File: config.mk
export PLATFORM = asap7
export DESIGN_NAME = flght_seq
export DESIGN_NICKNAME = d
export VERILOG_FILES = /design/src/rtl/flght_seq.sv
export SDC_FILE = /design/constraint.sdc
export NUM_CORES = 1
export LEC_CHECK = 0
export BUFFER_PORTS_ARGS = -buffer_cell BUFx2_ASAP7_75t_R
export CAP_MARGIN = 25
export CORE_MARGIN = 1.5
export CORE_UTILIZATION = 57
export CORNER = BC
export DETAILED_ROUTE_END_ITERATION = 8
export MAX_ROUTING_LAYER = M5
export PLACE_DENSITY = 0.78
export RECOVER_POWER = 25
export REMOVE_ABC_BUFFERS = 1
export SLEW_MARGIN = 15
export SYNTH_ARGS = -nofsm -noshare
export SYNTH_HDL_FRONTEND = slang
export SYNTH_SLANG_ARGS = --single-unit
export TNS_END_PERCENT = 1
File: constraint.sdc
# times in ps, capacitances in fF
create_clock -name clk -period 470 [get_ports clk]
set_input_delay 23.5 -clock clk [delete_from_list [all_inputs] [get_ports clk]]
set_output_delay 23.5 -clock clk [all_outputs]
set_load 2 [all_outputs]
File: src/rtl/flght_seq.sv
// Flight sequencer: power-up calibration, arming, thrust slewing and auto-land in front of flght_cntrl.
// Optional feature macro THRST_SLEW_EN: when defined, ARMED thrust is slew-limited by RAMP_STEP per vld.
module flght_seq #(
    parameter int unsigned CAL_TMO   = 1000000,
    parameter int unsigned VLD_TMO   = 65536,
    parameter int unsigned LAND_DIV  = 4096,
    parameter int unsigned RAMP_STEP = 8
) (
    input  logic       clk,
    input  logic       rst_n,
    input  logic       strt_cal,
    input  logic       cal_done,
    input  logic       vld,
    input  logic [8:0] cmd_thrst,
    input  logic       land_cmd,
    input  logic       emer_stop,
    output logic       inertial_cal,
    output logic [8:0] thrst,
    output logic       mtrs_off,
    output logic       armed,
    output logic       cal_err,
    output logic [1:0] state
);

    localparam int unsigned CAL_CW = (CAL_TMO  > 1) ? $clog2(CAL_TMO)  : 1;
    localparam int unsigned WD_CW  = (VLD_TMO  > 1) ? $clog2(VLD_TMO)  : 1;
    localparam int unsigned DIV_CW = (LAND_DIV > 1) ? $clog2(LAND_DIV) : 1;

    localparam logic [CAL_CW-1:0] CAL_LAST = CAL_CW'(CAL_TMO - 1);
    localparam logic [WD_CW-1:0]  WD_LAST  = WD_CW'(VLD_TMO - 1);
    localparam logic [DIV_CW-1:0] DIV_LAST = DIV_CW'(LAND_DIV - 1);
    localparam logic [9:0]        STEP10   = 10'(RAMP_STEP);

    typedef enum logic [1:0] {
        S_IDLE  = 2'd0,
        S_CAL   = 2'd1,
        S_ARMED = 2'd2,
        S_LAND  = 2'd3
    } state_e;

    state_e              r_state;
    logic [8:0]          r_thrst;
    logic                r_mtrs_off;
    logic                r_armed;
    logic                r_inertial_cal;
    logic                r_cal_err;
    logic [CAL_CW-1:0]   r_cal_cnt;
    logic [WD_CW-1:0]    r_wd_cnt;
    logic [DIV_CW-1:0]   r_div_cnt;

    state_e              w_state_nx;
    logic [8:0]          w_thrst_nx;
    logic                w_cal_err_nx;
    logic [CAL_CW-1:0]   w_cal_cnt_nx;
    logic [WD_CW-1:0]    w_wd_cnt_nx;
    logic [DIV_CW-1:0]   w_div_cnt_nx;
    logic [9:0]          w_thrst10;
    logic [9:0]          w_land_thrst;

`ifdef THRST_SLEW_EN
    logic [9:0]          w_cmd10;
    logic [9:0]          w_slew_thrst;

    // Difference is taken in 10 bits in the direction of travel so it never underflows.
    always_comb begin
        w_cmd10 = {1'b0, cmd_thrst};
        if (w_cmd10 >= w_thrst10) begin
            if ((w_cmd10 - w_thrst10) <= STEP10) w_slew_thrst = w_cmd10;
            else                                 w_slew_thrst = w_thrst10 + STEP10;
        end else begin
            if ((w_thrst10 - w_cmd10) <= STEP10) w_slew_thrst = w_cmd10;
            else                                 w_slew_thrst = w_thrst10 - STEP10;
        end
    end
`endif

    assign w_thrst10    = {1'b0, r_thrst};
    assign w_land_thrst = (w_thrst10 <= STEP10) ? '0 : (w_thrst10 - STEP10);

    always_comb begin
        w_state_nx   = r_state;
        w_thrst_nx   = r_thrst;
        w_cal_err_nx = r_cal_err;
        w_cal_cnt_nx = r_cal_cnt;
        w_wd_cnt_nx  = r_wd_cnt;
        w_div_cnt_nx = r_div_cnt;

        if (emer_stop) begin
            w_state_nx   = S_IDLE;
            w_thrst_nx   = '0;
            w_cal_cnt_nx = '0;
            w_wd_cnt_nx  = '0;
            w_div_cnt_nx = '0;
        end else begin
            unique case (r_state)
                S_IDLE: begin
                    w_thrst_nx = '0;
                    if (strt_cal) begin
                        w_state_nx   = S_CAL;
                        w_cal_err_nx = 1'b0;
                        w_cal_cnt_nx = '0;
                    end
                end
                S_CAL: begin
                    w_thrst_nx   = '0;
                    w_cal_cnt_nx = r_cal_cnt + 1'b1;
                    if (cal_done) begin
                        w_state_nx   = S_ARMED;
                        w_wd_cnt_nx  = '0;
                        w_cal_cnt_nx = '0;
                    end else if (r_cal_cnt == CAL_LAST) begin
                        w_state_nx   = S_IDLE;
                        w_cal_err_nx = 1'b1;
                        w_cal_cnt_nx = '0;
                    end
                end
                S_ARMED: begin
                    if (land_cmd) begin
                        w_state_nx   = S_LAND;
                        w_div_cnt_nx = '0;
                    end else if (vld) begin
                        w_wd_cnt_nx = '0;
`ifdef THRST_SLEW_EN
                        w_thrst_nx  = w_slew_thrst[8:0];
`else
                        w_thrst_nx  = cmd_thrst;
`endif
                    end else if (r_wd_cnt == WD_LAST) begin
                        w_state_nx   = S_LAND;
                        w_wd_cnt_nx  = '0;
                        w_div_cnt_nx = '0;
                    end else begin
                        w_wd_cnt_nx = r_wd_cnt + 1'b1;
                    end
                end
                S_LAND: begin
                    if (r_div_cnt == DIV_LAST) begin
                        w_div_cnt_nx = '0;
                        if (r_thrst == '0) w_state_nx = S_IDLE;
                        else               w_thrst_nx = w_land_thrst[8:0];
                    end else begin
                        w_div_cnt_nx = r_div_cnt + 1'b1;
                    end
                end
                default: w_state_nx = S_IDLE;
            endcase
        end
    end

    always_ff @(posedge clk or negedge rst_n) begin
        if (!rst_n) begin
            r_state        <= S_IDLE;
            r_thrst        <= '0;
            r_mtrs_off     <= 1'b1;
            r_armed        <= 1'b0;
            r_inertial_cal <= 1'b0;
            r_cal_err      <= 1'b0;
            r_cal_cnt      <= '0;
            r_wd_cnt       <= '0;
            r_div_cnt      <= '0;
        end else begin
            r_state        <= w_state_nx;
            r_thrst        <= w_thrst_nx;
            r_mtrs_off     <= (w_state_nx == S_IDLE);
            r_armed        <= (w_state_nx == S_ARMED);
            r_inertial_cal <= (w_state_nx == S_CAL);
            r_cal_err      <= w_cal_err_nx;
            r_cal_cnt      <= w_cal_cnt_nx;
            r_wd_cnt       <= w_wd_cnt_nx;
            r_div_cnt      <= w_div_cnt_nx;
        end
    end

    assign inertial_cal = r_inertial_cal;
    assign thrst        = r_thrst;
    assign mtrs_off     = r_mtrs_off;
    assign armed        = r_armed;
    assign cal_err      = r_cal_err;
    assign state        = r_state;

endmodule

-- Yosys cells after proc, flatten, opt, wreduce, memory -nomap -nowiden
Index checks and enable logic that the tools add are counted.
- add/subtract/negate cells: 4
- $lt $le $gt $ge: 1
- eq/ne operators: 19
- multiplexer cells: 38
- bitwise operators: 1
- reduce and logical (&&, ||, !) cells: 13
- operators by type and width (kind ; count):
    $mux 16 ; 5
    $mux 20 ; 4
    $mux 12 ; 5
    $mux 9 ; 6
    $pmux 20 s2 ; 1
    $pmux 16 s2 ; 1
    $pmux 9 s3 ; 1
    $pmux 12 s2 ; 1
    $add 20x1->20 const B ; 1
    $eq 20x20->1 const B ; 1
    $mux 2 ; 9
    $ne 3x3->1 const B ; 6
    $add 16x1->16 const B ; 1
    $eq 16x16->1 const B ; 1
    $add 12x1->12 const B ; 1
    $eq 12x12->1 const B ; 1
    $le 9x4->1 const B ; 1
    $logic_not 9->1 ; 1
    $reduce_bool 3->1 ; 3
    $sub 9x4->9 const B ; 1
    $ne 4x4->1 const B ; 2
    $pmux 2 s4 ; 1
    $eq 2x2->1 const B ; 3
    $ne 2x2->1 const B ; 3
    11 further kinds ; 16
- bits in registers: 63
- input port bits: 16
- output and inout bits: 15
- logic and storage cells: 85

-- Longest topological paths before layout
Gate-level depths: netlist of run 1.
- depth after elaboration: 7
- mapped depth: 8
- gate-level depth less buffers: 5

-- Worst setup path after synthesis of run 1
Ideal clock, no wire load.
- kind: reg2reg
- start: reg r_wd_cnt[7]
- end: reg r_wd_cnt[0]
- library setup time: 5.0 ps
- data arrival time: 208.7 ps
- data required time: 465.0 ps
- slack: 256.3 ps
- stages on the path, launching flop included: 7
- path buffers: 1
- clock period less this slack: 213.7 ps
- cell sequence: DFFASRHQNx1 OR5x1 OR5x1 OA211x2 OR2x2 BUFx6f AND2x2
- longest elaborated chain between the ends: 6
- RTL lines (element ; line ; RTL):
    start, declared ; 48 ; logic [WD_CW-1:0] r_wd_cnt;
    start signal, assigned ; 169 ; r_wd_cnt <= w_wd_cnt_nx;
    $eq 16x16->1 ; 128 ; end else if (r_wd_cnt == WD_LAST) begin
    $mux 16 ; 128 ;
    $mux 16 ; 121 ; end else if (vld) begin
    $mux 16 ; 118 ; if (land_cmd) begin
    $pmux 16 s2 ; 95 ; unique case (r_state)
    $mux 16 ; 88 ; if (emer_stop) begin
No other way between the ends. The select of a mux whose other input is x is not followed.
A chain may end at the register's enable or synchronous reset.

-- Final worst setup path of run 1
- start: reg r_state[0], in the netlist state[0]
- end: reg r_thrst[8], in the netlist thrst[8]
- longest elaborated chain between the ends: 4
- elaborated cells on any way between the ends: 12
- classes of those cells: eq/ne: 7; mux: 2; reduce/logical: 3
- RTL lines (element ; line ; RTL):
    start, declared ; 41 ; state_e r_state;
    start signal, assigned ; 162 ; r_state <= w_state_nx;
    $eq 2x1->1 or $logic_not 2->1 (tied branches) ; 95 ;
    $reduce_or 2->1 (no source line) ; n/a ;
    $pmux 9 s3 ; 95 ;
    $mux 9 ; 88 ;
    end signal, assigned ; 163 ; r_thrst <= w_thrst_nx;
    end, declared ; 42 ; logic [8:0] r_thrst;
Several ways; a longest one is shown, not always the timed one.

==> results.ini, run 1 <==
[finish]
n_antenna_cell = 0
drive_above_1_share_pct = 23.57
nFillCells = 514
stdcell_count = 560
final_nets = 502
multi_input_area_um2 = 28.14
layout_common_cells = DFFASRHQNx1, TIEHIx1, INVx1
seqCellArea_um2 = 23.88
fin_area_um2 = 63.23
syn_to_final_growth_pct = 12.80

[worst_setup_path]
crit_chain = INVx1, AND3x1, OAI21x1, NAND2x1, AO211x2
crit_arrival_ps = 319
cp_max_fo = 14
r2r_start = state[0]$_DFF_PN0_
critPathLaunchType = flip-flop
required_ps = 502
cp-startpoint = state[0]$_DFF_PN0_
end_kind = flip-flop
crit_type = reg -> reg
slowest_delay_ps = 72
worst-r2r-cell-count = 5
cpMaxStageDelayCell = DFFASRHQNx1

[die]
rows = 36
die_width_um = 12.92
die-area_um2 = 166.8
initial_utilization_pct = 58.36
die_y_um = 12.92
ioPinCount = 31
coreArea_um2 = 96.05

[placement]
place_inst = 540
dpl_cell_area_um2 = 61.31
portBuffers = 30
place_hpwl_um = 732.9
routabilityCongestion = 0.5618

[sta]
whs_ps = 3.463
tns_ps = 0
fin_crit_sh_pct = 61.12
drv_slew = 0
finClkSkew_ps = 4.066
rsz0062_at_grt = false
hold_violations = 0
slew_headroom_pct = 34.13
setup_violations = 0
fmax_ghz = 3.481
tightest_slew_ps = 210.8
fin_crit_ps = 287.3

[synthesis]
synth_cell_types = 35
yosysWarnings = 1
synth_top_area_share_pct = 42.60
yosysSeqAreaShare_pct = 42.60
netlist.top_cell.by_area = DFFASRHQNx1
synth-seq-cells = 63
syn_inst = 397
avgSynthCellArea_um2 = 0.1412
netlist_area_um2 = 56.06
synthTopCellsByArea = DFFASRHQNx1, AND3x1, AO21x1

[clocking]
htreeDepth = 3
clk_path_buf_depth = 2
clk_latency_ps = 45
cts_sinks = 63
root_buffer = BUFx2
cts_tree = done
path_clk_slew_ps = 21
cts_setup_buffers = 0
numCtsBuffers = 9

[power_and_ir_drop]
vdd_drop_max_uv = 1698
p_leak_nw = 29.26
p_per_area_mw_per_mm2 = 5513

[global_route]
grt_max_degree = 64
grt_usage_pct = 9.900
grt_pass1_vias = 3688
grt_first_pass_wirelength_um = 1682
gr-total-overflow = 0

[detailed_routing]
ant_nets = 0
drtIter0Drc = 133
wirelength_um = 1014
wl_per_cell_um = 1.811
via_per_inst = 7.138
m3_length_um = 506
wl_m4_um = 104
vias = 3997
wl_m2_um = 373
post-route-drc-count = 0
first_pass_iters = 2

[hold_path]
hold_path_class = in -> reg
holdPathStages = 4
min_from = cmd_thrst[5]

[status]
status = finished clean

[flow_run]
maxCapViolCount = 0

-- metal layers --
layer | global-route usage [%] | part of all wire (%) | up-vias
M1 | - | - | 1525
M2 | 17.90 | 37 | 2205
M3 | 14.87 | 50 | 238
M4 | 1.867 | 10 | 29
M5 | 2.585 | 2.9 | 0
M6 | - | 0 | 0
M7 | - | 0 | -
-- cells in the mapped netlist, drive strengths merged --
cell       count
OR2           14
AO32           6
OA211          7
AND2          14
OR4           22
AND3          34
NAND2         10
OA21           5
NOR3           1
XOR2           5
AO21          32
BUF           21
AOI21          9
DFFASRHQN     63
AOI211         4
AND4           3
OA31           4
OAI22          3
AND5           3
OR5           11
XNOR2          8
OR3           25
AOI22          3
AO22           1
INV           51
AO211          2
TIEHI          1
AO31           4
OAI21         21
NOR2          10
-- registers in the layout, summed over array words and instances, names as in the netlist --
register and count:
mtrs_off 1, armed 1, thrst 9, r_cal_cnt 20, inertial_cal 1, cal_err 1
state 2, r_div_cnt 12, r_wd_cnt 16
-- cell families after synthesis --
kind of cell,synth area share (%)
AND/OR/NAND/NOR,24.47
other,0.07802
AO/OA/AOI/OAI,21.98
flip-flops,42.60
buffers and inverters,7.126
XOR/XNOR,3.745
-- final timing paths --
kind | end | slack, ps
min reg2reg | r_wd_cnt[11]$_DFFE_PN0P_ | 39
max reg2reg | thrst[8]$_DFFE_PN0P_ | 183
max | thrst[8]$_DFFE_PN0P_ | 183
min in group asynchronous | r_wd_cnt[6]$_DFFE_PN0P_ | 20
min | thrst[5]$_DFFE_PN0P_ | 3
max in group asynchronous | mtrs_off$_DFF_PN1_ | 373
-- stage by stage --
step | utilization, % | power [mW] | setup WS, ps
5_1_grt | 65.83 | 0.3601 | 173.5
3_5_place_dp | 63.83 | 0.2155 | 189.5
2_1_floorplan | - | 0.1960 | 211.2
3_3_place_gp | 63.83 | 0.2146 | 196.6
4_1_cts | 65.60 | 0.3498 | 187.4
6_report | 65.83 | 0.3486 | 182.7
-- what timing repair did --
action	4_1_cts	5_1_grt
hold endpoints to repair	4	3
hold buffers	4	3
resized for setup	0	0
-- cell type report --
type                            instances  area share, %
Clock buffer                           13          2.237
Inverter                               51          3.551
Multi-Input combinational cell        261          44.50
Sequential cell                        63          37.77
Tap cell                               72          3.320
Tie cell                               63          4.358
Timing Repair Buffer                   37          4.266
-- power breakdown --
part | switching [mW] | leakage (nW) | internal (mW)
clock network | 0.0674 | 1.08 | 0.0681
registers | 0.00991 | 6.35 | 0.125
logic | 0.0452 | 21.8 | 0.0333
total | 0.123 | 29.3 | 0.226
-- worst max-delay path, delay by kind of cell (launching register included) --
| kind | cells | cell delay [ps] |
|---|---|---|
| simple gates | 2 | 94 |
| compound gates | 2 | 60 |
| flops | 1 | 72 |
| buf+inv | 1 | 45 |
Power figures use the tool's default switching activity.
==> inputs of run 2 (changes only) <==
Settings changed: CORE_UTILIZATION 57 to 55.
Clock period 470 ps to 250 ps, I/O delays scaled along.
==> run 2 against run 1 <==
Worst setup slack got worse by 170 ps. Flip-flop and latch count unchanged. Critical endpoint is now r_wd_cnt[14]$_DFFE_PN0P_. Via count increased by 3.8%. Critical path type unchanged. Critical path depth unchanged. Largest cell class unchanged. Combinational power increased by 110%.
==> results.ini, run 2 (synthesis gave the netlist of run 1 again) <==
[finish]
regMostFlops = r_cal_cnt
largest_register_ffs = 20  ; unchanged
nFillCells = 505  ; -1.8%
mostFrequentLayoutCell = BUFx2
post-route-util_pct = 67.70  ; +1.9 points
n_antenna_cell = 0  ; unchanged
syn_to_final_growth_pct = 17.89
layout_common_cells = BUFx2, DFFASRHQNx1, TIEHIx1
fin_area_um2 = 66.09  ; +4.5%
final_nets = 534  ; +6.4%
drive_above_1_share_pct = 28.68  ; +5.1 points
reg.largest.list = r_cal_cnt x20, r_wd_cnt x16, r_div_cnt x12

[die]
coreArea_um2 = 97.63  ; +1.6%
initial_utilization_pct = 57.42  ; -0.94 points
die_y_um = 13.10  ; +1.4%
die-area_um2 = 171.5  ; +2.8%
die_width_um = 13.10  ; +1.4%
rows = 36  ; unchanged
ioPinCount = 31  ; unchanged

[detailed_routing]
wirelength_um = 1051  ; +3.6%
wl_per_cell_um = 1.766  ; -2.4%
via_per_inst = 6.973  ; -2.3%
vias = 4149  ; +3.8%
post-route-drc-count = 0  ; unchanged
ant_nets = 0  ; unchanged
first_pass_iters = 2  ; unchanged
drtIter0Drc = 91  ; -32%

[clocking]
root_buffer = BUFx2
numCtsBuffers = 9  ; unchanged
clk_latency_ps = 47  ; +2 ps
cts_hold_buf = 24  ; +20
path_clk_slew_ps = 24  ; +3 ps
post_cts_resized = 0  ; unchanged
cts_setup_buffers = 0  ; unchanged
clk_path_buf_depth = 2  ; unchanged
htreeDepth = 3  ; unchanged
cts_tree = done
cts_sinks = 63  ; unchanged

[sta]
whs_ps = 0.9187  ; -2.544 ps
tightest_slew_ps = 108.3  ; -102.5 ps
fin_crit_sh_pct = 95.16  ; +34 points
hold_violations = 0  ; unchanged
fin_crit_ps = 237.9  ; -49.37 ps
finClkSkew_ps = 4.860  ; +0.7944 ps
drv_slew = 0  ; unchanged
rsz0062_at_grt = false
setup_violations = 0  ; unchanged
slew_headroom_pct = 66.17  ; +32 points
fmax_ghz = 4.203  ; +21%

[power_and_ir_drop]
p_leak_nw = 32.07  ; +9.6%
vdd_drop_max_uv = 4039  ; +140%
p_per_area_mw_per_mm2 = 10670  ; +94%
p_clk_share_pct = 41.5  ; +2.6 points
p_comb_share_pct = 23.7  ; +1.2 points
p_switching_mw = 0.2536  ; +110%
switching_share_pct = 35.95  ; +0.81 points
p_int_mw = 0.4518  ; +100%
seqPwrFrac_pct = 34.8  ; -3.8 points

[hold_path]
hold_path_class = in -> async

[status]
status = finished clean

[worst_setup_path]
end_kind = flip-flop
crit_type = reg -> reg
cp_max_fo = 12  ; -2
required_ps = 292  ; -210 ps
critPathLaunchType = flip-flop
crit_arrival_ps = 280  ; -39 ps

[flow_run]
maxCapViolCount = 0  ; unchanged

[global_route]
gr-total-overflow = 0  ; unchanged
grt_first_pass_wirelength_um = 1739  ; +3.4%
grt_max_degree = 35  ; -45%
grt_pass1_vias = 3827  ; +3.8%
grt_usage_pct = 10.19  ; +0.29 points

[placement]
dpl_cell_area_um2 = 62.68  ; +2.2%
portBuffers = 30  ; unchanged
place_hpwl_um = 773.6  ; +5.6%
routabilityCongestion = 0.6056  ; +7.8%

## run 2: cell count changes in the layout (fill, tap and decap cells not counted)
cell    previous run  this run
BUFx2             46        64
INVx4              0         1
BUFx12             1         2
INVx3              0         1
INVx5              0         1
BUFx3              0        14
BUFx8              3         2
## run 2: cell type report
class | count | area [um^2] | share of cell area, %
Tie cell | 63 | 2.756 | 4.169
Clock buffer | 13 | 1.473 | 2.228
Tap cell | 72 | 2.100 | 3.177
Timing Repair Buffer | 69 | 5.234 | 7.920
Inverter | 51 | 2.245 | 3.397
Clock inverter | 3 | 0.2624 | 0.3971
Sequential cell | 63 | 23.88 | 36.13
Multi-Input combinational cell | 261 | 28.14 | 42.58
## run 2: routing by layer
| metal | GRT usage, % | wire [um] |
|---|---|---|
| M2 | 18.22 | 402 |
| M3 | 15.65 | 527 |
| M4 | 1.698 | 87 |
| M5 | 2.715 | 33 |
| M6 | - | 0 |
| M7 | - | 0 |
## run 2: power groups by stage
| stage | clock [mW] | sequential (mW) | combinational [mW] |
|---|---|---|---|
| 2_1_floorplan | 0 | 0.258 | 0.111 |
| 3_3_place_gp | 0 | 0.253 | 0.159 |
| 3_5_place_dp | 0 | 0.253 | 0.160 |
| 4_1_cts | 0.293 | 0.245 | 0.168 |
| 5_1_grt | 0.307 | 0.246 | 0.176 |
| 6_report | 0.293 | 0.245 | 0.168 |
## run 2: critical path, stage by stage (launching register included)
cell         delay [ps]
DFFASRHQNx1          52
OR5x1                40
OR5x1                45
OA211x2              32
OR2x2                30
OA211x2              34
## run 2: through the flow
step / worst slack [ps] / TNS (ps) / total power [mW] / std cells
2_1_floorplan: -8.820 / -8.820 / 0.3685 / 438
3_3_place_gp: 20.27 / 0 / 0.4111 / 555
3_5_place_dp: 16.74 / 0 / 0.4130 / 555
4_1_cts: 13.60 / 0 / 0.7065 / 595
5_1_grt: 6.803 / 0 / 0.7291 / 595
6_report: 12.10 / 0 / 0.7054 / 595
## run 2: worst paths after layout
| check | end | from | slack (ps) | cells past startpoint |
|---|---|---|---|---|
| min in group clk | thrst[7]$_DFFE_PN0P_ | cmd_thrst[7] | 4 | 5 |
| setup / recovery | r_wd_cnt[14]$_DFFE_PN0P_ | r_wd_cnt[6]$_DFFE_PN0P_ | 12 | 5 |
| hold reg to reg | r_wd_cnt[11]$_DFFE_PN0P_ | r_wd_cnt[11]$_DFFE_PN0P_ | 39 | 1 |
| max in group asynchronous | r_cal_cnt[19]$_DFFE_PN0P_ | rst_n | 193 | 5 |
| hold / removal | mtrs_off$_DFF_PN1_ | rst_n | 0.9 | 5 |
| setup reg to reg | r_wd_cnt[14]$_DFFE_PN0P_ | r_wd_cnt[6]$_DFFE_PN0P_ | 12 | 5 |
